==> config.mk <==
export PLATFORM = asap7
export DESIGN_NAME = uart_bridge
export DESIGN_NICKNAME = d
export VERILOG_FILES = /design/src/rtl/uart_bridge_pkg.sv /design/src/rtl/uart_bridge_fifo.sv /design/src/rtl/uart_bridge.sv
export SDC_FILE = /design/constraint.sdc
export NUM_CORES = 1
export LEC_CHECK = 0
export BUFFER_PORTS_ARGS = -buffer_cell BUFx3_ASAP7_75t_R
export CAP_MARGIN = 10
export CORE_MARGIN = 2
export CORE_UTILIZATION = 30
export CORNER = TC
export DETAILED_ROUTE_END_ITERATION = 10
export PLACE_DENSITY = 0.44
export SYNTH_ARGS = -nofsm -noshare
export SYNTH_HDL_FRONTEND = slang
export SYNTH_SLANG_ARGS = --single-unit
==> constraint.sdc <==
# times in ps, capacitances in fF
create_clock -name clock -period 1015 [get_ports clock]
set_clock_uncertainty 15 [all_clocks]
set_input_delay 203 -clock clock [delete_from_list [all_inputs] [get_ports clock]]
set_output_delay 203 -clock clock [all_outputs]
set_load 5 [all_outputs]
==> src/rtl/uart_bridge_pkg.sv <==
// Shared types and constants for the UART bridge.
package uart_bridge_pkg;

  localparam int unsigned DATA_BITS = 8;

  typedef enum logic [1:0] {
    TX_IDLE,
    TX_START,
    TX_DATA,
    TX_STOP
  } tx_state_t;

  typedef enum logic [1:0] {
    RX_IDLE,
    RX_START,
    RX_DATA,
    RX_STOP
  } rx_state_t;

endpackage

==> src/rtl/uart_bridge_fifo.sv <==
// First-word-fall-through FIFO with registered full/empty flags.
// The head reads as zero while the FIFO is empty.
module uart_bridge_fifo
  import uart_bridge_pkg::*;
#(
  parameter int unsigned FIFO_DEPTH = 8,
  parameter int unsigned WIDTH      = DATA_BITS
) (
  input  logic             clock,
  input  logic             reset,
  input  logic             i_push,
  input  logic [WIDTH-1:0] i_push_data,
  input  logic             i_pop,
  output logic [WIDTH-1:0] o_head,
  output logic             o_full,
  output logic             o_empty
);

  localparam int unsigned PTR_W = $clog2(FIFO_DEPTH);
  localparam int unsigned CNT_W = PTR_W + 1;

  logic [WIDTH-1:0] r_mem [FIFO_DEPTH];
  logic [PTR_W-1:0] r_wr_ptr;
  logic [PTR_W-1:0] r_rd_ptr;
  logic [CNT_W-1:0] r_count;
  logic [CNT_W-1:0] w_count_nxt;
  logic             r_full;
  logic             r_empty;
  logic             w_push_ok;
  logic             w_pop_ok;

  // Full rejects a push, empty ignores a pop.
  assign w_push_ok = i_push & ~r_full;
  assign w_pop_ok  = i_pop & ~r_empty;

  // Next occupancy from the accepted push/pop pair.
  always_comb begin
    w_count_nxt = r_count;
    case ({w_push_ok, w_pop_ok})
      2'b10:   w_count_nxt = r_count + CNT_W'(1);
      2'b01:   w_count_nxt = r_count - CNT_W'(1);
      default: w_count_nxt = r_count;
    endcase
  end

  // Pointers, occupancy and flags; pointers wrap naturally at the depth.
  always_ff @(posedge clock) begin
    if (reset) begin
      r_wr_ptr <= '0;
      r_rd_ptr <= '0;
      r_count  <= '0;
      r_full   <= 1'b0;
      r_empty  <= 1'b1;
    end else begin
      if (w_push_ok) r_wr_ptr <= r_wr_ptr + PTR_W'(1);
      if (w_pop_ok)  r_rd_ptr <= r_rd_ptr + PTR_W'(1);
      r_count <= w_count_nxt;
      r_full  <= (w_count_nxt == CNT_W'(FIFO_DEPTH));
      r_empty <= (w_count_nxt == '0);
    end
  end

  // Storage array, written only on an accepted push.
  always_ff @(posedge clock) begin
    if (w_push_ok) r_mem[r_wr_ptr] <= i_push_data;
  end

  assign o_head  = r_empty ? '0 : r_mem[r_rd_ptr];
  assign o_full  = r_full;
  assign o_empty = r_empty;

endmodule

==> src/rtl/uart_bridge.sv <==
// 8N1 UART front-end for the MIPS core serial window: TX/RX FIFOs plus
// bit-serial transmitter and receiver.
// Build option: UART_BRIDGE_LOOPBACK_EN routes the internal transmit bit to
// the receiver, ties the tx pin high and ignores the rx pin.
module uart_bridge
  import uart_bridge_pkg::*;
#(
  parameter int unsigned CLKS_PER_BIT = 16,
  parameter int unsigned FIFO_DEPTH   = 8
) (
  input  logic                 clock,
  input  logic                 reset,
  input  logic                 rx,
  output logic                 tx,
  output logic [DATA_BITS-1:0] cpu_rx_data,
  output logic                 cpu_rx_valid,
  input  logic                 cpu_rden,
  input  logic [DATA_BITS-1:0] cpu_tx_data,
  input  logic                 cpu_wren,
  output logic                 cpu_tx_ready,
  output logic                 rx_overrun
);

  localparam int unsigned CNT_W = $clog2(CLKS_PER_BIT);
  localparam int unsigned BIT_W = $clog2(DATA_BITS);
  localparam logic [CNT_W-1:0] BIT_LAST  = CNT_W'(CLKS_PER_BIT - 1);
  localparam logic [CNT_W-1:0] HALF_LAST = CNT_W'(CLKS_PER_BIT / 2 - 1);
  localparam logic [BIT_W-1:0] IDX_LAST  = BIT_W'(DATA_BITS - 1);

  // ---------------- TX path ----------------
  tx_state_t            r_tx_state, w_tx_state_nxt;
  logic [CNT_W-1:0]     r_tx_cnt, w_tx_cnt_nxt;
  logic [BIT_W-1:0]     r_tx_idx, w_tx_idx_nxt;
  logic [DATA_BITS-1:0] r_tx_shift, w_tx_shift_nxt;
  logic                 r_tx_line, w_tx_line_nxt;
  logic                 w_tx_pop;
  logic [DATA_BITS-1:0] w_tx_head;
  logic                 w_tx_full;
  logic                 w_tx_empty;

  uart_bridge_fifo #(
    .FIFO_DEPTH (FIFO_DEPTH),
    .WIDTH      (DATA_BITS)
  ) u_tx_fifo (
    .clock       (clock),
    .reset       (reset),
    .i_push      (cpu_wren),
    .i_push_data (cpu_tx_data),
    .i_pop       (w_tx_pop),
    .o_head      (w_tx_head),
    .o_full      (w_tx_full),
    .o_empty     (w_tx_empty)
  );

  // TX next state: load from FIFO in idle, then start, 8 data bits, stop.
  always_comb begin
    w_tx_state_nxt = r_tx_state;
    w_tx_cnt_nxt   = r_tx_cnt;
    w_tx_idx_nxt   = r_tx_idx;
    w_tx_shift_nxt = r_tx_shift;
    w_tx_line_nxt  = 1'b1;
    w_tx_pop       = 1'b0;
    case (r_tx_state)
      TX_IDLE: begin
        if (!w_tx_empty) begin
          w_tx_pop       = 1'b1;
          w_tx_shift_nxt = w_tx_head;
          w_tx_cnt_nxt   = '0;
          w_tx_state_nxt = TX_START;
        end
      end
      TX_START: begin
        w_tx_line_nxt = 1'b0;
        if (r_tx_cnt == BIT_LAST) begin
          w_tx_cnt_nxt   = '0;
          w_tx_idx_nxt   = '0;
          w_tx_state_nxt = TX_DATA;
        end else begin
          w_tx_cnt_nxt = r_tx_cnt + CNT_W'(1);
        end
      end
      TX_DATA: begin
        w_tx_line_nxt = r_tx_shift[0];
        if (r_tx_cnt == BIT_LAST) begin
          w_tx_cnt_nxt   = '0;
          w_tx_shift_nxt = {1'b0, r_tx_shift[DATA_BITS-1:1]};
          if (r_tx_idx == IDX_LAST) w_tx_state_nxt = TX_STOP;
          else                      w_tx_idx_nxt   = r_tx_idx + BIT_W'(1);
        end else begin
          w_tx_cnt_nxt = r_tx_cnt + CNT_W'(1);
        end
      end
      TX_STOP: begin
        w_tx_line_nxt = 1'b1;
        if (r_tx_cnt == BIT_LAST) begin
          w_tx_cnt_nxt   = '0;
          w_tx_state_nxt = TX_IDLE;
        end else begin
          w_tx_cnt_nxt = r_tx_cnt + CNT_W'(1);
        end
      end
      default: w_tx_state_nxt = TX_IDLE;
    endcase
  end

  // TX state and registered line bit (line lags the state by one cycle).
  always_ff @(posedge clock) begin
    if (reset) begin
      r_tx_state <= TX_IDLE;
      r_tx_cnt   <= '0;
      r_tx_idx   <= '0;
      r_tx_shift <= '0;
      r_tx_line  <= 1'b1;
    end else begin
      r_tx_state <= w_tx_state_nxt;
      r_tx_cnt   <= w_tx_cnt_nxt;
      r_tx_idx   <= w_tx_idx_nxt;
      r_tx_shift <= w_tx_shift_nxt;
      r_tx_line  <= w_tx_line_nxt;
    end
  end

  // ---------------- RX path ----------------
  logic                 w_rx_in;
  logic [1:0]           r_rx_sync;
  logic                 w_rx_s;
  logic                 r_rx_prev;
  rx_state_t            r_rx_state, w_rx_state_nxt;
  logic [CNT_W-1:0]     r_rx_cnt, w_rx_cnt_nxt;
  logic [BIT_W-1:0]     r_rx_idx, w_rx_idx_nxt;
  logic [DATA_BITS-1:0] r_rx_shift, w_rx_shift_nxt;
  logic                 w_rx_push;
  logic                 w_rx_full;
  logic                 w_rx_empty;
  logic                 r_overrun;

`ifdef UART_BRIDGE_LOOPBACK_EN
  assign w_rx_in = r_tx_line;
  assign tx      = 1'b1;
`else
  assign w_rx_in = rx;
  assign tx      = r_tx_line;
`endif

  assign w_rx_s = r_rx_sync[1];

  // Two-flop synchronizer plus previous-sample flop for edge detection.
  always_ff @(posedge clock) begin
    if (reset) begin
      r_rx_sync <= 2'b11;
      r_rx_prev <= 1'b1;
    end else begin
      r_rx_sync <= {r_rx_sync[0], w_rx_in};
      r_rx_prev <= w_rx_s;
    end
  end

  uart_bridge_fifo #(
    .FIFO_DEPTH (FIFO_DEPTH),
    .WIDTH      (DATA_BITS)
  ) u_rx_fifo (
    .clock       (clock),
    .reset       (reset),
    .i_push      (w_rx_push),
    .i_push_data (r_rx_shift),
    .i_pop       (cpu_rden),
    .o_head      (cpu_rx_data),
    .o_full      (w_rx_full),
    .o_empty     (w_rx_empty)
  );

  // RX next state: edge detect, mid-start check, centre-sampled bits, stop.
  always_comb begin
    w_rx_state_nxt = r_rx_state;
    w_rx_cnt_nxt   = r_rx_cnt;
    w_rx_idx_nxt   = r_rx_idx;
    w_rx_shift_nxt = r_rx_shift;
    w_rx_push      = 1'b0;
    case (r_rx_state)
      RX_IDLE: begin
        if (r_rx_prev && !w_rx_s) begin
          w_rx_cnt_nxt   = '0;
          w_rx_state_nxt = RX_START;
        end
      end
      RX_START: begin
        if (r_rx_cnt == HALF_LAST) begin
          w_rx_cnt_nxt = '0;
          w_rx_idx_nxt = '0;
          w_rx_state_nxt = w_rx_s ? RX_IDLE : RX_DATA;
        end else begin
          w_rx_cnt_nxt = r_rx_cnt + CNT_W'(1);
        end
      end
      RX_DATA: begin
        if (r_rx_cnt == BIT_LAST) begin
          w_rx_cnt_nxt   = '0;
          w_rx_shift_nxt = {w_rx_s, r_rx_shift[DATA_BITS-1:1]};
          if (r_rx_idx == IDX_LAST) w_rx_state_nxt = RX_STOP;
          else                      w_rx_idx_nxt   = r_rx_idx + BIT_W'(1);
        end else begin
          w_rx_cnt_nxt = r_rx_cnt + CNT_W'(1);
        end
      end
      RX_STOP: begin
        if (r_rx_cnt == BIT_LAST) begin
          w_rx_cnt_nxt   = '0;
          w_rx_push      = w_rx_s;
          w_rx_state_nxt = RX_IDLE;
        end else begin
          w_rx_cnt_nxt = r_rx_cnt + CNT_W'(1);
        end
      end
      default: w_rx_state_nxt = RX_IDLE;
    endcase
  end

  // RX state registers and sticky overrun flag.
  always_ff @(posedge clock) begin
    if (reset) begin
      r_rx_state <= RX_IDLE;
      r_rx_cnt   <= '0;
      r_rx_idx   <= '0;
      r_rx_shift <= '0;
      r_overrun  <= 1'b0;
    end else begin
      r_rx_state <= w_rx_state_nxt;
      r_rx_cnt   <= w_rx_cnt_nxt;
      r_rx_idx   <= w_rx_idx_nxt;
      r_rx_shift <= w_rx_shift_nxt;
      r_overrun  <= r_overrun | (w_rx_push & w_rx_full);
    end
  end

  assign cpu_rx_valid = ~w_rx_empty;
  assign cpu_tx_ready = ~w_tx_full;
  assign rx_overrun   = r_overrun;

endmodule

==> asap7_excerpts/config.mk <==
# Excerpt of asap7/config.mk
# A value set with ?= is a default, which the design's own settings replace.
export DONT_USE_CELLS          = *x1p*_ASAP7* *xp*_ASAP7*
export DONT_USE_CELLS          += SDF* ICG*
export MIN_ROUTING_LAYER       ?= M2
export MIN_CLK_ROUTING_LAYER   ?= M4
export MAX_ROUTING_LAYER       ?= M7
==> asap7_excerpts/tech.lef <==
# Excerpt of asap7/lef/asap7_tech_1x_201209.lef
LAYER M2
  TYPE ROUTING ;
  DIRECTION HORIZONTAL ;
  WIDTH 0.018 ;
  PITCH 0.045 0.036 ;
END M2
LAYER M3
  TYPE ROUTING ;
  DIRECTION VERTICAL ;
  PITCH 0.036 ;
  WIDTH 0.018 ;
END M3
LAYER M4
  TYPE ROUTING ;
  DIRECTION HORIZONTAL ;
  PITCH 0.048 ;
  WIDTH 0.024 ;
END M4
LAYER M5
  TYPE ROUTING ;
  DIRECTION VERTICAL ;
  PITCH 0.048 ;
  WIDTH 0.024 ;
END M5
LAYER M6
  TYPE ROUTING ;
  DIRECTION HORIZONTAL ;
  PITCH 0.064 ;
  WIDTH 0.032 ;
END M6
LAYER M7
  TYPE ROUTING ;
  DIRECTION VERTICAL ;
  PITCH 0.064 ;
  WIDTH 0.032 ;
  TYPE ROUTING ;
  DIRECTION VERTICAL ;
END M7
# Excerpt of asap7/lef/asap7sc7p5t_28_R_1x_220121a.lef
SITE asap7sc7p5t
  CLASS CORE ;
  SIZE 0.054 BY 0.270 ;
END asap7sc7p5t
==> asap7_excerpts/setRC.tcl <==
# Excerpt of asap7/setRC.tcl
# Resistance in kohm and capacitance in fF, per um of wire. Final timing uses extracted values instead.
set_layer_rc -layer M2 -resistance 4.62311E-02 -capacitance 1.84542E-01
set_layer_rc -layer M3 -resistance 3.63251E-02 -capacitance 1.53955E-01
set_layer_rc -layer M4 -resistance 2.03083E-02 -capacitance 1.89434E-01
set_layer_rc -layer M5 -resistance 1.93005E-02 -capacitance 1.71593E-01
set_layer_rc -layer M6 -resistance 1.18619E-02 -capacitance 1.76146E-01
set_layer_rc -layer M7 -resistance 1.25311E-02 -capacitance 1.47030E-01
set_wire_rc -signal -resistance 3.23151E-02 -capacitance 1.73323E-01
set_wire_rc -clock -resistance 5.13971E-02 -capacitance 1.44549E-01
==> asap7_excerpts/cells.lib <==
/* An excerpt, not the whole library; the values are those that the flow read. It holds, for a
   selection of cell families, the type with the most instances after synthesis (run 1). Some cells
   of the worst setup path after layout (run 1) are included. Some of that path's arcs have their
   delay table, in full. Where several tables fit an arc's edges, the slowest sets its delay; tables
   that set no delay on this path are left out. The other tables are samples, cut to their first
   index points. Units and nominal conditions, the same in each file, are given once. Everything
   else is left out. */
/* asap7/lib/NLDM/asap7sc7p5t_INVBUF_RVT_TT_nldm_220122.lib.gz */
library (asap7sc7p5t_INVBUF_RVT_TT_nldm_211120) {
  delay_model : table_lookup;
  capacitive_load_unit (1,ff);
  leakage_power_unit : "1pW";
  time_unit : "1ps";
  voltage_unit : "1V";
  input_threshold_pct_fall : 50;
  input_threshold_pct_rise : 50;
  nom_temperature : 25;
  nom_voltage : 0.7;
  output_threshold_pct_fall : 50;
  output_threshold_pct_rise : 50;
  slew_lower_threshold_pct_fall : 10;
  slew_lower_threshold_pct_rise : 10;
  slew_upper_threshold_pct_fall : 90;
  slew_upper_threshold_pct_rise : 90;
  operating_conditions (PVT_0P7V_25C) {
    process : 1;
    temperature : 25;
    voltage : 0.7;
  }
  lu_table_template (delay_template_7x7_x1) {
    variable_1 : input_net_transition;
    variable_2 : total_output_net_capacitance;
  }
  cell (INVx1_ASAP7_75t_R) {
    area : 0.04374;
    leakage_power () {
      value : 51.1588;
    }
    pin (Y) {
      direction : output;
      function : "!A";
      timing () {
        related_pin : "A";
        timing_sense : negative_unate;
        timing_type : combinational;
        cell_fall (delay_template_7x7_x1) {
          index_1 ("5, 10, 20, 40, 80, 160, 320");
          index_2 ("0.72, 1.44, 2.88, 5.76, 11.52, 23.04, 46.08");
          values ( \
            "6.00518, 8.39622, 13.0781, 22.4237, 41.1426, 78.379, 153.031", \
            "7.71302, 10.1596, 14.8368, 24.1492, 42.761, 80.0613, 154.617", \
            "10.1061, 13.3743, 18.4017, 27.697, 46.399, 83.5346, 158.105", \
            "13.269, 17.8226, 24.5832, 35.049, 53.655, 90.7296, 165.181", \
            "17.3575, 23.7179, 33.1966, 47.1425, 68.0362, 105.158, 179.514", \
            "22.5185, 31.2389, 44.3655, 63.7283, 92.1292, 134.491, 208.906", \
            "28.6074, 40.4989, 58.5851, 85.3283, 124.678, 182.428, 267.697" \
          );
        }
      }
    }
    pin (A) {
      direction : input;
      capacitance : 0.619928;
    }
  }
}
/* asap7/lib/NLDM/asap7sc7p5t_OA_RVT_TT_nldm_211120.lib.gz */
library (asap7sc7p5t_OA_RVT_TT_nldm_211120) {
  lu_table_template (delay_template_7x7_x1) {
    variable_1 : input_net_transition;
    variable_2 : total_output_net_capacitance;
  }
  cell (OA211x2_ASAP7_75t_R) {
    area : 0.11664;
    pin (Y) {
      direction : output;
      function : "(A1 * B * C) + (A2 * B * C)";
      timing () {
        related_pin : "B";
        timing_sense : positive_unate;
        timing_type : combinational;
        when : "(A1 * A2 * C)";
        cell_fall (delay_template_7x7_x1) {
          index_1 ("5, 10, 20, 40, 80, 160, 320");
          index_2 ("1.44, 2.88, 5.76, 11.52, 23.04, 46.08, 92.16");
          values ( \
            "35.09, 39.0991, 45.5272, 56.2338, 75.6081, 113.393, 188.486", \
            "36.8354, 40.8781, 47.2683, 57.9714, 77.4708, 115.231, 190.341", \
            "40.1358, 44.159, 50.5925, 61.3056, 80.8182, 118.601, 193.693", \
            "47.7278, 51.6978, 58.1822, 68.9126, 88.4301, 126.244, 201.343", \
            "61.6576, 65.7377, 72.195, 82.9658, 102.491, 140.269, 215.308", \
            "82.877, 87.5061, 94.5731, 105.796, 125.486, 163.275, 238.28", \
            "113.474, 118.779, 126.622, 138.773, 158.961, 196.839, 271.905" \
          );
        }
      }
    }
    pin (A1) {
      direction : input;
      capacitance : 0.488092;
    }
    pin (A2) {
      direction : input;
      capacitance : 0.516908;
    }
    pin (B) {
      direction : input;
      capacitance : 0.393812;
    }
    pin (C) {
      direction : input;
      capacitance : 0.404454;
    }
  }
}
/* asap7/lib/NLDM/asap7sc7p5t_SEQ_RVT_TT_nldm_220123.lib */
library (asap7sc7p5t_SEQ_RVT_TT_nldm_220123) {
  power_lut_template (passive_power_template_7x1) {
    variable_1 : input_transition_time;
  }
  cell (DFFHQNx1_ASAP7_75t_R) {
    area : 0.2916;
    leakage_power () {
      value : 229.737;
    }
    pin (QN) {
      direction : output;
      function : "IQN";
    }
    pin (CLK) {
      direction : input;
      capacitance : 0.474736;
      internal_power () {
        when : "(!D * !QN)";
        fall_power (passive_power_template_7x1) {
          index_1 ("5, 10");
          values ( \
            "0.573837, 0.570405" \
          );
        }
      }
    }
    pin (D) {
      direction : input;
      capacitance : 0.558822;
    }
    ff (IQN,IQNN) {
      clocked_on : "CLK";
      next_state : "!D";
    }
  }
}
/* asap7/lib/NLDM/asap7sc7p5t_SIMPLE_RVT_TT_nldm_211120.lib.gz */
library (asap7sc7p5t_SIMPLE_RVT_TT_nldm_211120) {
  lu_table_template (delay_template_7x7_x1) {
    variable_1 : input_net_transition;
    variable_2 : total_output_net_capacitance;
  }
  power_lut_template (power_template_7x7_x1) {
    variable_1 : input_transition_time;
    variable_2 : total_output_net_capacitance;
  }
  cell (AND3x1_ASAP7_75t_R) {
    area : 0.08748;
    pin (Y) {
      direction : output;
      function : "(A * B * C)";
      timing () {
        related_pin : "C";
        timing_sense : positive_unate;
        timing_type : combinational;
        cell_fall (delay_template_7x7_x1) {
          index_1 ("5, 10, 20, 40, 80, 160, 320");
          index_2 ("0.72, 1.44, 2.88, 5.76, 11.52, 23.04, 46.08");
          values ( \
            "15.2217, 17.9227, 22.8361, 32.3047, 51.0386, 88.4037, 163.031", \
            "17.0598, 19.7513, 24.6789, 34.1354, 52.8242, 90.1979, 164.866", \
            "20.4921, 23.1757, 28.1149, 37.596, 56.3429, 93.7186, 168.351", \
            "25.9776, 28.7748, 33.8401, 43.3522, 62.1222, 99.5001, 174.129", \
            "33.5416, 36.483, 41.5734, 51.1135, 69.9449, 107.366, 182.001", \
            "43.6568, 46.8735, 52.1871, 61.8455, 80.6515, 118.115, 192.813", \
            "57.1916, 60.8755, 66.6782, 76.5294, 95.3139, 132.64, 207.373" \
          );
        }
      }
    }
    pin (A) {
      direction : input;
      capacitance : 0.589755;
    }
    pin (B) {
      direction : input;
      capacitance : 0.553015;
    }
    pin (C) {
      direction : input;
      capacitance : 0.55229;
    }
  }
  cell (NAND2x1_ASAP7_75t_R) {
    area : 0.08748;
    leakage_power () {
      value : 91.2355;
    }
    pin (Y) {
      direction : output;
      function : "(!A) + (!B)";
      internal_power () {
        related_pin : "B";
        rise_power (power_template_7x7_x1) {
          index_1 ("5, 10");
          index_2 ("0.72, 1.44");
          values ( \
            "0.193895, 0.201608", \
            "0.186267, 0.19231" \
          );
        }
      }
    }
    pin (A) {
      direction : input;
      capacitance : 0.990183;
    }
    pin (B) {
      direction : input;
      capacitance : 0.990331;
    }
  }
}
Yosys cells after proc, flatten, opt, wreduce, memory -nomap -nowiden
Memory sizes are Yosys's and may differ from the RTL's. A register that Yosys moved wholly into a read port is not among the register bits.
Index checks and enable logic that the tools add are counted.
{"block": "totals", "ramBits": 128, "latch_bits": 0, "reg_bits": 63, "out_inout_bits": 12, "romBits": 0, "in_bits": 13, "elab_cells": 139, "n_memories": 2}
{"block": "op_classes", "n_lt_le_gt_ge": 0, "shifts": 0, "n_reduce_logical": 17, "bitwise": 10, "n_div": 0, "n_mul": 0, "addsub": 12, "muxes": 47, "n_eq_ne": 29}
{"memory": "u_rx_fifo.r_mem", "words": 8, "word_bits": 8, "read_ports": 1, "rd_clocked_by_memory_dff": 1, "write_ports": 1, "line": "uart_bridge_fifo.sv:22", "text": "logic [WIDTH-1:0] r_mem [FIFO_DEPTH];"}
{"memory": "u_tx_fifo.r_mem", "words": 8, "word_bits": 8, "read_ports": 1, "rd_clocked_by_memory_dff": 1, "write_ports": 1, "line": "uart_bridge_fifo.sv:22"}
{"operator": "3-bit 2-to-1 mux", "count": 10}
{"operator": "8-bit 2-to-1 mux", "count": 3}
{"operator": "2-bit != test, second input constant", "count": 12}
{"operator": "4-bit one-hot mux with 2 select lines", "count": 3}
{"operator": "2-bit 2-to-1 mux", "count": 11}
{"operator": "4-bit 2-to-1 mux", "count": 5}
{"operator": "3-bit by 1-bit adder with 3-bit output, second input constant", "count": 6}
{"operator": "4-bit by 1-bit adder with 4-bit output, second input constant", "count": 4}
{"operator": "4-bit equality test, second input constant", "count": 4}
{"operator": "2-bit one-hot mux with 4 select lines", "count": 2}
{"operator": "8-bit one-hot mux with 2 select lines", "count": 1}
{"operator": "2-bit equality test, second input constant", "count": 6}
{"operator": "3-bit one-hot mux with 2 select lines", "count": 2}
{"operator": "4-bit one-hot mux with 3 select lines", "count": 1}
{"operator": "5-bit AND reduction", "count": 2}
{"operator": "2-bit by 1-bit equality test with 1-bit output, second input constant", "count": 4}
{"operator": "4-bit logical NOT", "count": 2}
{"operator": "1-bit 2-to-1 mux", "count": 8}
{"operator": "4-bit AND reduction", "count": 2}
{"operator": "4-bit by 1-bit subtractor with 4-bit output, second input constant", "count": 2}
{"operator": "3-bit equality test, second input constant", "count": 2}
{"operator": "2-bit nonzero test", "count": 3}
{"operator": "1-bit AND", "count": 5}
{"operator": "4-bit by 3-bit equality test with 1-bit output, second input constant", "count": 1}
{"operator": "other kinds (10)", "count": 14}

Depth between registers and ports, before layout
Gate-level depths: netlist (run 1).
{"block": "depth", "depth_word": 7, "mapped_depth": 10}

Hierarchy
From an unflattened synthesis (run 1), not the netlist that was laid out.
{"block": "unflattened", "cells_unflattened": 1064, "area_unflattened_um2": 137.431}
{"mod": "uart_bridge_fifo", "cells_per_inst": 421, "n_inst": 2, "area_each_um2": 54.748}
{"mod": "uart_bridge", "cells_per_inst": 222, "n_inst": 1, "area_each_um2": 27.935}

Least setup slack after synthesis (run 1)
OpenSTA, ideal clock, no wires.
{"block": "synth_path", "kind": "input port to flip-flop", "from": "input port cpu_wren", "to": "register u_tx_fifo.r_full (netlist: u_tx_fifo.o_full)", "setup_slack_ps": 563.0, "required_ps": 979.7, "path_buffers": 0, "cell_stages": 8, "arrival_ps": 416.6, "path_cell_list": "NAND2x1 -> AND2x2 -> FAx1 -> INVx1 -> AND4x1 -> AOI21x1 -> XOR2x2 -> AND3x1"}
{"block": "synth_via", "elab_chain_cells": 4}
{"item": "from (decl)", "line": "uart_bridge.sv:19", "text": "input logic cpu_wren,"}
{"item": "1-bit AND (*)", "line": "uart_bridge_fifo.sv:33", "text": "assign w_push_ok = i_push & ~r_full;"}
{"item": "2-bit by 1-bit equality test with 1-bit output / 2-bit equality test (equally long branches)", "line": "uart_bridge_fifo.sv:39", "text": "case ({w_push_ok, w_pop_ok})"}
{"item": "4-bit one-hot mux with 2 select lines (*)", "line": "uart_bridge_fifo.sv:39"}
{"item": "4-bit equality test (*)", "line": "uart_bridge_fifo.sv:58", "text": "r_full <= (w_count_nxt == CNT_W'(FIFO_DEPTH));"}
{"item": "to (signal assigned)", "line": "uart_bridge_fifo.sv:58"}
{"item": "to (decl)", "line": "uart_bridge_fifo.sv:27", "text": "logic r_full;"}
Mark *: on every way between the ends. The rest lies on a longest branch, timed or not.
A chain may end at the register's enable or synchronous reset.

The excerpt's cells in the synthesized netlist (run 1)
{"cell_type": "DFFHQNx1", "count": 197, "total_area_um2": 57.445}
{"cell_type": "NAND2x1", "count": 147, "total_area_um2": 12.860}
{"cell_type": "INVx1", "count": 112, "total_area_um2": 4.899}
{"cell_type": "OA211x2", "count": 76, "total_area_um2": 8.865}
{"cell_type": "AND3x1", "count": 50, "total_area_um2": 4.374}
{"cell_type": "types not in the excerpt (29)", "count": 480, "total_area_um2": 46.787}
{"cell_type": "all cells", "count": 1062, "total_area_um2": 135.230}

Worst setup path after layout (run 1), arc by arc
Extracted parasitics: loads include the wires, and delays are computed at the effective capacitance, not at the whole load.
{"block": "layout_path_start", "kind": "flip-flop to output port", "launch_clock_arrival_ps": 91.7}
{"cell_type": "DFFHQNx1", "pins": "CLK -> QN", "edges": "rise -> rise", "wire_delay_in_ps": 0.0, "in_slew_ps": 19.2, "fanout": 17, "load_fF": 11.37, "cell_delay_ps": 99.8, "t_out_ps": 191.6}
{"cell_type": "INVx1", "pins": "A -> Y", "edges": "rise -> fall", "wire_delay_in_ps": 1.5, "in_slew_ps": 112.7, "fanout": 16, "load_fF": 9.74, "cell_delay_ps": 69.9, "t_out_ps": 263.0}
{"cell_type": "OA211x2", "pins": "B -> Y", "edges": "fall -> fall", "wire_delay_in_ps": 1.0, "in_slew_ps": 93.1, "fanout": 1, "load_fF": 0.66, "cell_delay_ps": 62.9, "t_out_ps": 326.9}
{"cell_type": "OR3x1", "pins": "C -> Y", "edges": "fall -> fall", "wire_delay_in_ps": 0.0, "in_slew_ps": 16.9, "fanout": 1, "load_fF": 0.62, "cell_delay_ps": 30.0, "t_out_ps": 356.9}
{"cell_type": "AND3x1", "pins": "C -> Y", "edges": "fall -> fall", "wire_delay_in_ps": 0.0, "in_slew_ps": 12.3, "fanout": 1, "load_fF": 0.87, "cell_delay_ps": 18.4, "t_out_ps": 375.4}
{"cell_type": "BUFx3", "pins": "A -> Y", "edges": "fall -> fall", "wire_delay_in_ps": 0.1, "in_slew_ps": 11.4, "fanout": 1, "load_fF": 5.29, "cell_delay_ps": 23.8, "t_out_ps": 399.3}
{"block": "layout_capture", "arrival_ps": 400.0, "required_ps": 797.0, "setup_slack_ps": 397.0}

==> run_results.csv, run 1 <==
group,metric,value,unit
timing,fin_crit_sh,0.609,
die,die_h,25.2,um
route,num_vias,8339,
clocking,postCtsResizedCells,0,
global_route,grt.m3_usage,0.0971,
synthesis,yosysSeqAreaShare,0.425,
timing,hold_viol,0,
worst_setup_path,cp.required,797,ps
placement,routabilityCongestion,0.531,
pwr,vdd_drop_max,1410,uV
timing,setup_viol,0,
synthesis,yosysWarningCount,1,
die,core.rowCount,78,
worst_setup_path,worstRegToRegCells,5,
layout,drive_above_1_share,0.262,
clocking,ctsHoldBuffers,0,
min_path,hold_path_end,"r_rx_sync[1]",
layout,final_cell_mix,"DFFHQNx1 (195), NAND2x1 (147), INVx1 (112)",
synthesis,ys_ff_latch,197,
synthesis,synth_cell_types,34,
global_route,grt_max_degree,65,
min_path,hold_depth,1,
pwr,power.density,5050,nW/um^2
clocking,clkSinkCount,197,
route,route.m4.wl,110,um
route,drt-pass1-iter-count,3,
synthesis,syn_area_per_cell,0.127,um^2
route,drt-vias-per-instance,6.93,
route,route.m3.wl,1.26,mm
clocking,clock-root-buffer,"BUFx4",
status,status,"finished clean",
synthesis,syn_nets,1077,
layout,antenna_cells,0,
timing,slew_headroom,0.129,
global_route,gr-max-usage-layer,"M2",
timing,tightestPinTransition,279,ps
clocking,htree_num_levels,4,
timing,tns,0,ps
clocking,cts_max_path_buffers,2,
pwr,leakagePower,134,nW
timing,fin_crit,618,ps
min_path,hp-class,"reg2reg",
run,maxCapViolCount,0,
global_route,m4_usage,0.0174,
route,drtAntennaViolNets,0,
worst_setup_path,r2r_slack,620,ps
global_route,grt_use_total,0.0506,
clocking,numCtsBuffers,17,
synthesis,netlist.area_leader.share,0.425,
global_route,grt_pass1_vias,7422,
die,initial_utilization,0.303,
placement,port_buffers,24,
synthesis,netlist_area,135,um^2
die,core,446,um^2
global_route,grt_overflow,0,
timing,fmaxAchievable,1.62,GHz
route,wl,2.62,mm
clocking,cts_setup_buffers,0,
synthesis,netlist_instances,1062,
min_path,hp-start,"r_rx_sync[0]",
route,wl_per_cell,2.17,um
layout,area_growth,6.37,%
worst_setup_path,critPathKind,"reg2out",
route,wl_m2,1.21,mm
clocking,clock_latency,92,ps
timing,rsz0062_at_grt,"false",
layout,layout_commonest_cell,"DFFHQNx1",
worst_setup_path,cp.arrival,400,ps
timing,maxSlewViolCount,0,
pwr,p_total,0.000727,W
placement,dp_hpwl,1.77,mm
worst_setup_path,start_kind,"flip-flop",
global_route,use_m2,0.119,
synthesis,synth.area.top_cells,"DFFHQNx1 (42%), NAND2x1 (9.5%), OA211x2 (6.6%)",
die,die_area,637,um^2
clocking,path_clk_slew,20,ps
layout,nets,1050,
worst_setup_path,worstSetupEndpointType,"output port",
die,dieWidth,25.2,um
worst_setup_path,rr_endpoint,"r_tx_shift[1]",
route,first_iter_violations,156,
synthesis,yosys.area.top_type,"DFFHQNx1",
route,drc,0,
global_route,grt_pass1_wl,4.07,mm
worst_setup_path,cp_max_fo,17,
die,ios,25,
clocking,cts_tree,"built",
==> cells by family (layout without fill, tap and decap cells) <==
| logic type | count (synthesis) | count (layout) | synth area share |
|---|---|---|---|
| xor+xnor | 12 | 12 | 0.0142 |
| simple gates | 399 | 399 | 0.264 |
| compound gates | 268 | 268 | 0.216 |
| fa+ha+maj | 2 | 2 | 0.00302 |
| flops | 197 | 197 | 0.425 |
| buf+inv | 184 | 170 | 0.0775 |
==> sequential cells by signal (all words and copies together), names as in the netlist, 2 cells and up, named ones only <==
| register | cells |
|---|---|
| u_tx_fifo.r_count | 4 |
| r_rx_idx | 3 |
| u_rx_fifo.r_mem | 64 |
| r_tx_idx | 3 |
| u_tx_fifo.r_mem | 64 |
| r_rx_state | 2 |
| u_rx_fifo.r_wr_ptr | 3 |
| r_rx_cnt | 4 |
| r_tx_shift | 8 |
| r_tx_cnt | 4 |
| r_tx_state | 2 |
| r_rx_shift | 8 |
| u_tx_fifo.r_rd_ptr | 3 |
| u_tx_fifo.r_wr_ptr | 3 |
| u_rx_fifo.r_rd_ptr | 3 |
| u_rx_fifo.r_count | 4 |
| r_rx_sync | 2 |
==> synthesized netlist by cell type <==
cell and count:
DFFHQNx1 197, NAND2x1 147, INVx1 112, OA211x2 76
OA21x2 74, OR3x1 68, BUFx2 61, NOR2x1 55
AO21x1 53, AND3x1 50, AND2x2 39, AOI21x1 39
OAI21x1 17, AND4x1 11, OR4x1 11, BUFx3 8
XNOR2x2 8, OR2x2 6, XOR2x2 4, BUFx6f 3
NOR3x1 3, AO31x2 2, AOI22x1 2, FAx1 2
NAND3x1 2, OA31x2 2, OR3x2 2, OR5x1 2
AND5x1 1, AO22x1 1, AO32x1 1, AOI211x1 1
OR2x4 1, OR4x2 1
==> through the flow <==
step / hold slack (ps) / std cells / instance area, um^2 / util / setup WS (ps)
3_5_place_dp: 31.2 / 1172 / 136 / 0.306 / 498
5_1_grt: 27.4 / 1204 / 144 / 0.323 / 375
3_3_place_gp: 31.6 / 1172 / 136 / 0.306 / 504
4_1_cts: 27.0 / 1204 / 144 / 0.323 / 393
6_report: 26.6 / 1204 / 144 / 0.323 / 397
2_1_floorplan: 30.7 / 1062 / 135 / - / 563
==> report_power, final <==
| group | internal (W) | leakage [nW] | switching, W | total, W |
|---|---|---|---|---|
| Sequential | 0.000291 | 43.3 | 0.0000385 | 0.000330 |
| Combinational | 0.000104 | 81.5 | 0.0000867 | 0.000191 |
| Clock | 0.000107 | 9.00 | 0.0000991 | 0.000206 |
| Total | 0.000503 | 134 | 0.000224 | 0.000727 |
==> how the worst max path moves through the flow <==
stage	endpoint	slack [ps]	cells past startpoint
after CTS	cpu_rx_data[3]	393	5
after global routing	cpu_rx_data[4]	375	5
final	cpu_rx_data[3]	397	5
after global placement	cpu_rx_data[2]	504	5
after detailed placement	cpu_rx_data[3]	498	5
after floorplan	u_tx_fifo.o_full	563	8
==> area by class of cell <==
class	count	area [um^2]
fill	2041	302
multi-input combinational	681	67.3
sequential	197	57.5
inverter	112	4.90
clock buffer	20	4.68
tap	156	4.55
clock inverter	12	2.67
timing repair buffer	26	2.27
==> critical path, cell delays in order, from the launching register on <==
cell      delay, ps
DFFHQNx1        100
INVx1            70
OA211x2          63
OR3x1            30
AND3x1           18
BUFx3            24
==> metal layers <==
| layer | up-vias | share of wire |
|---|---|---|
| M1 | 3489 | - |
| M2 | 4630 | 0.46 |
| M5 | 0 | 0.016 |
| M6 | 0 | 0 |
| M7 | - | 0 |
| M3 | 188 | 0.48 |
| M4 | 32 | 0.042 |
Note: power is estimated with default switching activity, not from simulation.
==> inputs of run 2 (changes only) <==
- clock period: 1015 -> 590 ps (I/O delays scaled with it)
==> run_results.csv, run 2 (synthesis results as in run 1) <==
group,metric,value,unit
route,wl_per_cell,2.20,um
layout,drive_above_1_share,0.264,
worst_setup_path,critPathKind,"reg2out",
die,dieWidth,25.2,um
die,die_h,25.2,um
timing,holdWs,27.8,ps
layout,register_area,57.5,um^2
layout,multi_input_area,67.3,um^2
timing,maxSlewViolCount,0,
worst_setup_path,cp.required,457,ps
die,die_area,637,um^2
route,drtAntennaViolNets,0,
global_route,grt_pass1_wl,4.10,mm
timing,tightestPinTransition,275,ps
min_path,hold_path_end,"r_rx_sync[1]",
route,drc,0,
worst_setup_path,r2r_slack,200,ps
worst_setup_path,rr_endpoint,"u_tx_fifo.o_full",
pwr,leakagePower,135,nW
route,first_iter_violations,146,
route,num_vias,8339,
clocking,cts_max_path_buffers,2,
worst_setup_path,worstSetupEndpointType,"output port",
timing,fin_crit_sh,0.893,
status,status,"finished clean",
die,core,446,um^2
route,wl,2.66,mm
timing,tns,0,ps
clocking,htree_num_levels,4,
clocking,clock-root-buffer,"BUFx4",
timing,fin_crit,527,ps
clocking,cts_setup_buffers,0,
min_path,hp-class,"reg2reg",
placement,port_buffers,24,
clocking,numCtsBuffers,17,
worst_setup_path,start_kind,"flip-flop",
timing,rsz0062_at_grt,"false",
clocking,clkSinkCount,197,
timing,setup_viol,0,
die,initial_utilization,0.303,
global_route,grt_pass1_vias,7533,
worst_setup_path,cp.arrival,394,ps
layout,layout_commonest_cell,"DFFHQNx1",
die,ios,25,
timing,slew_headroom,0.140,
layout,final_cell_mix,"DFFHQNx1 (195), NAND2x1 (147), INVx1 (112)",
min_path,hp-start,"r_rx_sync[0]",
global_route,grt_max_degree,60,
clocking,postCtsResizedCells,0,
pwr,vdd_drop_max,2750,uV
pwr,power.density,8780,nW/um^2
route,drt-pass1-iter-count,4,
clocking,cts_tree,"built",
run,maxCapViolCount,0,
layout,area_growth,6.24,%
worst_setup_path,crit_path_cell_trace,"INVx1, OA211x2, OR3x1, AND3x1, BUFx3",
route,drt-vias-per-instance,6.91,
layout,reg_top3,"u_rx_fifo.r_mem x64, u_tx_fifo.r_mem x64",
global_route,grt_use_total,0.0511,
worst_setup_path,cp_max_fo,17,
clocking,path_clk_slew,19,ps
layout,antenna_cells,0,
worst_setup_path,cpPeakStageDelay,97,ps
placement,routabilityCongestion,0.529,
worst_setup_path,rr_startpoint,"r_tx_state[1]",
clocking,clock_latency,92,ps
global_route,grt_overflow,0,
worst_setup_path,crit_path_top_delay_cell,"DFFHQNx1",
worst_setup_path,worstRegToRegCells,8,
die,core.rowCount,78,
layout,fillers,2064,
timing,fmaxAchievable,1.90,GHz
min_path,hold_depth,1,
placement,dp_hpwl,1.78,mm
timing,hold_viol,0,
layout,nets,1052,
clocking,ctsHoldBuffers,0,
[run 2: changes by cell type in the layout (fill, tap and decap cells not counted), sizes merged]
cell | before | now
BUF | 46 | 50
CKINVDC | 6 | 3
INV | 118 | 119
[run 2: per-layer routing]
metal,wire (um),global-route usage
M3,1270,0.0984
M2,1250,0.120
M6,0,0
M5,42,0.0134
M4,93,0.0173
M7,0,0
[run 2: area by class of cell]
type,instances,share of cell area
inverters,112,0.0341
repair buffers,28,0.0175
multi-input cells,681,0.468
flip-flops and latches,197,0.400
clock inverters,10,0.0119
well taps,156,0.0317
clock buffers,22,0.0364
[run 2: worst max path at each step]
stage / from / end / slack (ps) / cells past startpoint
floorplan: cpu_wren / u_tx_fifo.o_full / 223 / 8
global route: flip-flop / cpu_rx_data[4] / 37 / 5
detailed placement: flip-flop / cpu_rx_data[4] / 161 / 5
finish: flip-flop / cpu_rx_data[4] / 63 / 5
global placement: flip-flop / cpu_rx_data[4] / 164 / 5
CTS: flip-flop / cpu_rx_data[4] / 57 / 5
[run 2: stage by stage]
stage / utilization / power [W] / cells / cell area, um^2 / setup slack [ps]
detailed placement: 0.307 / 0.000916 / 1174 / 137 / 161
global route: 0.322 / 0.00131 / 1206 / 144 / 36.7
global placement: 0.307 / 0.000916 / 1174 / 137 / 164
floorplan: - / 0.000873 / 1062 / 135 / 223
finish: 0.322 / 0.00126 / 1206 / 144 / 62.8
CTS: 0.322 / 0.00127 / 1206 / 144 / 57.3
[run 2: report_power, final]
part | switching [W] | leakage [nW] | internal (W) | total [W]
Combinational | 0.000152 | 81.9 | 0.000180 | 0.000332
Sequential | 0.0000627 | 43.3 | 0.000502 | 0.000564
Clock | 0.000165 | 9.40 | 0.000200 | 0.000365
[run 2: worst max-delay path, delay by kind of cell, from the launching register on]
kind | cells | cell delay (ps)
AO/OA/AOI/OAI | 1 | 62
buffers and inverters | 2 | 90
flip-flops | 1 | 97
AND/OR/NAND/NOR | 2 | 49
==> inputs of run 3 (changes only) <==
- CORE_UTILIZATION: 30 -> 62
- PLACE_DENSITY: 0.44 -> 0.78
==> run_results.csv, run 3 (synthesis results as in run 1) <==
group,metric,value,unit
status,status,"finished clean",
pwr,leakagePower,135,nW
clocking,clkSinkCount,197,
clocking,cts_tree,"built",
placement,routabilityCongestion,0.563,
route,drc,0,
global_route,grt_max_degree,60,
pwr,pwr-share-comb,0.255,
route,wl,2.24,mm
layout,antenna_cells,0,
run,maxCapViolCount,0,
worst_setup_path,crit_path_top_delay_cell,"DFFHQNx2",
route,first_iter_violations,304,
route,drt-pass1-iter-count,4,
clocking,clock_latency,88,ps
pwr,p_sw_frac,0.294,
global_route,grt_overflow,0,
die,ios,25,
layout,final_cell_mix,"DFFHQNx1 (195), NAND2x1 (147), INVx1 (112)",
pwr,p_total,0.00127,W
timing,slew_headroom,0.187,
min_path,hp-class,"reg2reg",
clocking,numCtsBuffers,17,
route,wl_per_cell,1.94,um
layout,reg_top3,"u_rx_fifo.r_mem x64, u_tx_fifo.r_mem x64",
worst_setup_path,critPathKind,"reg2out",
worst_setup_path,cp.required,457,ps
timing,maxSlewViolCount,0,
timing,hold_viol,0,
global_route,grt_pass1_wl,3.65,mm
layout,nets,1050,
placement,place_inst,1124,
placement,dp_hpwl,1.52,mm
worst_setup_path,critPathTopFamily,"flip-flops",
timing,setup_viol,0,
worst_setup_path,crit_path_cell_trace,"BUFx6f, NAND2x1, OA211x2, OR3x1, AND3x1, BUFx3",
layout,drive_above_1_share,0.262,
clocking,htree_num_levels,4,
timing,rsz0062_at_grt,"false",
die,core,214,um^2
worst_setup_path,start_kind,"flip-flop",
clocking,clock-root-buffer,"BUFx4",
placement,port_buffers,24,
worst_setup_path,cp_max_fo,36,
layout,fin_cells,1155,
timing,tns,0,ps
clocking,cts_max_path_buffers,2,
route,num_vias,8485,
die,initial_utilization,0.631,
timing,fin_crit,519,ps
layout,area_growth,5.17,%
global_route,grt_pass1_vias,7652,
die,core.rowCount,54,
route,wl_m2,918,um
pwr,p_clk_frac,0.294,
layout,layout_commonest_cell,"DFFHQNx1",
clocking,path_clk_slew,19,ps
timing,fin_crit_sh,0.880,
clocking,ctsHoldBuffers,0,
pwr,seqPwrFrac,0.451,
worst_setup_path,cpPeakStageDelay,115,ps
global_route,grt_use_total,0.0781,
route,drtAntennaViolNets,0,
timing,fmaxAchievable,1.92,GHz
pwr,p_sw,0.000372,W
pwr,vdd_drop_max,3290,uV
route,route.m4.wl,134,um
die,dieWidth,18.8,um
route,route.m3.wl,1.16,mm
pwr,p_int,0.000894,W
worst_setup_path,crit_buf_inv,2,
clocking,postCtsResizedCells,0,
pwr,power.density,8910,nW/um^2
timing,tightestPinTransition,260,ps
clocking,cts_setup_buffers,0,
worst_setup_path,worstSetupEndpointType,"output port",
die,die_area,352,um^2
route,drt-vias-per-instance,7.35,
die,die_h,18.8,um
worst_setup_path,cp.arrival,386,ps
[run 3: changes by cell type in the layout (fill, tap and decap cells not counted), sizes merged]
cell | previous run | this run
CKINVDC | 3 | 2
BUF | 50 | 48
[run 3: path summary, 6_finish.rpt]
kind	startpoint	endpoint	slack (ps)	cells past startpoint
worst max-delay path	flip-flop	cpu_rx_data[2]	71	6
worst min-delay path	r_rx_sync[0]	r_rx_sync[1]	32	1
worst max register to register	r_tx_state[1]	u_tx_fifo.o_full	199	8
worst min register to register	r_rx_sync[0]	r_rx_sync[1]	32	1
[run 3: through the flow]
| stage | worst slack [ps] | instance area (um^2) | hold slack (ps) | utilization |
|---|---|---|---|---|
| after floorplan | 223 | 135 | 30.7 | - |
| after global placement | 166 | 135 | 31.8 | 0.631 |
| after detailed placement | 165 | 135 | 32.3 | 0.631 |
| after CTS | 72.3 | 142 | 32.1 | 0.664 |
| after global routing | 58.5 | 142 | 32.8 | 0.664 |
| final | 70.5 | 142 | 31.6 | 0.664 |
[run 3: area by class of cell]
| cell class | instances | area, um^2 |
|---|---|---|
| Clock buffer | 22 | 5.55 |
| Multi-Input combinational cell | 681 | 67.3 |
| Clock inverter | 9 | 1.46 |
| Tap cell | 108 | 3.15 |
| Sequential cell | 197 | 57.5 |
| Timing Repair Buffer | 26 | 2.39 |
| Fill cell | 1119 | 71.9 |
| Inverter | 112 | 4.90 |
[run 3: metal layers]
metal | vias up | GRT usage | part of all wire
M1 | 3488 | - | -
M4 | 30 | 0.0182 | 0.060
M2 | 4665 | 0.176 | 0.41
M7 | - | 0 | 0
M5 | 0 | 0.0145 | 0.012
M6 | 0 | 0 | 0
M3 | 302 | 0.168 | 0.52
[run 3: power groups by stage]
| stage | clock (W) | combinational [W] | sequential, W |
|---|---|---|---|
| 2_1_floorplan | 0 | 0.000311 | 0.000562 |
| 3_3_place_gp | 0 | 0.000321 | 0.000586 |
| 3_5_place_dp | 0 | 0.000323 | 0.000587 |
| 4_1_cts | 0.000374 | 0.000324 | 0.000572 |
| 5_1_grt | 0.000385 | 0.000339 | 0.000576 |
| 6_report | 0.000372 | 0.000323 | 0.000572 |
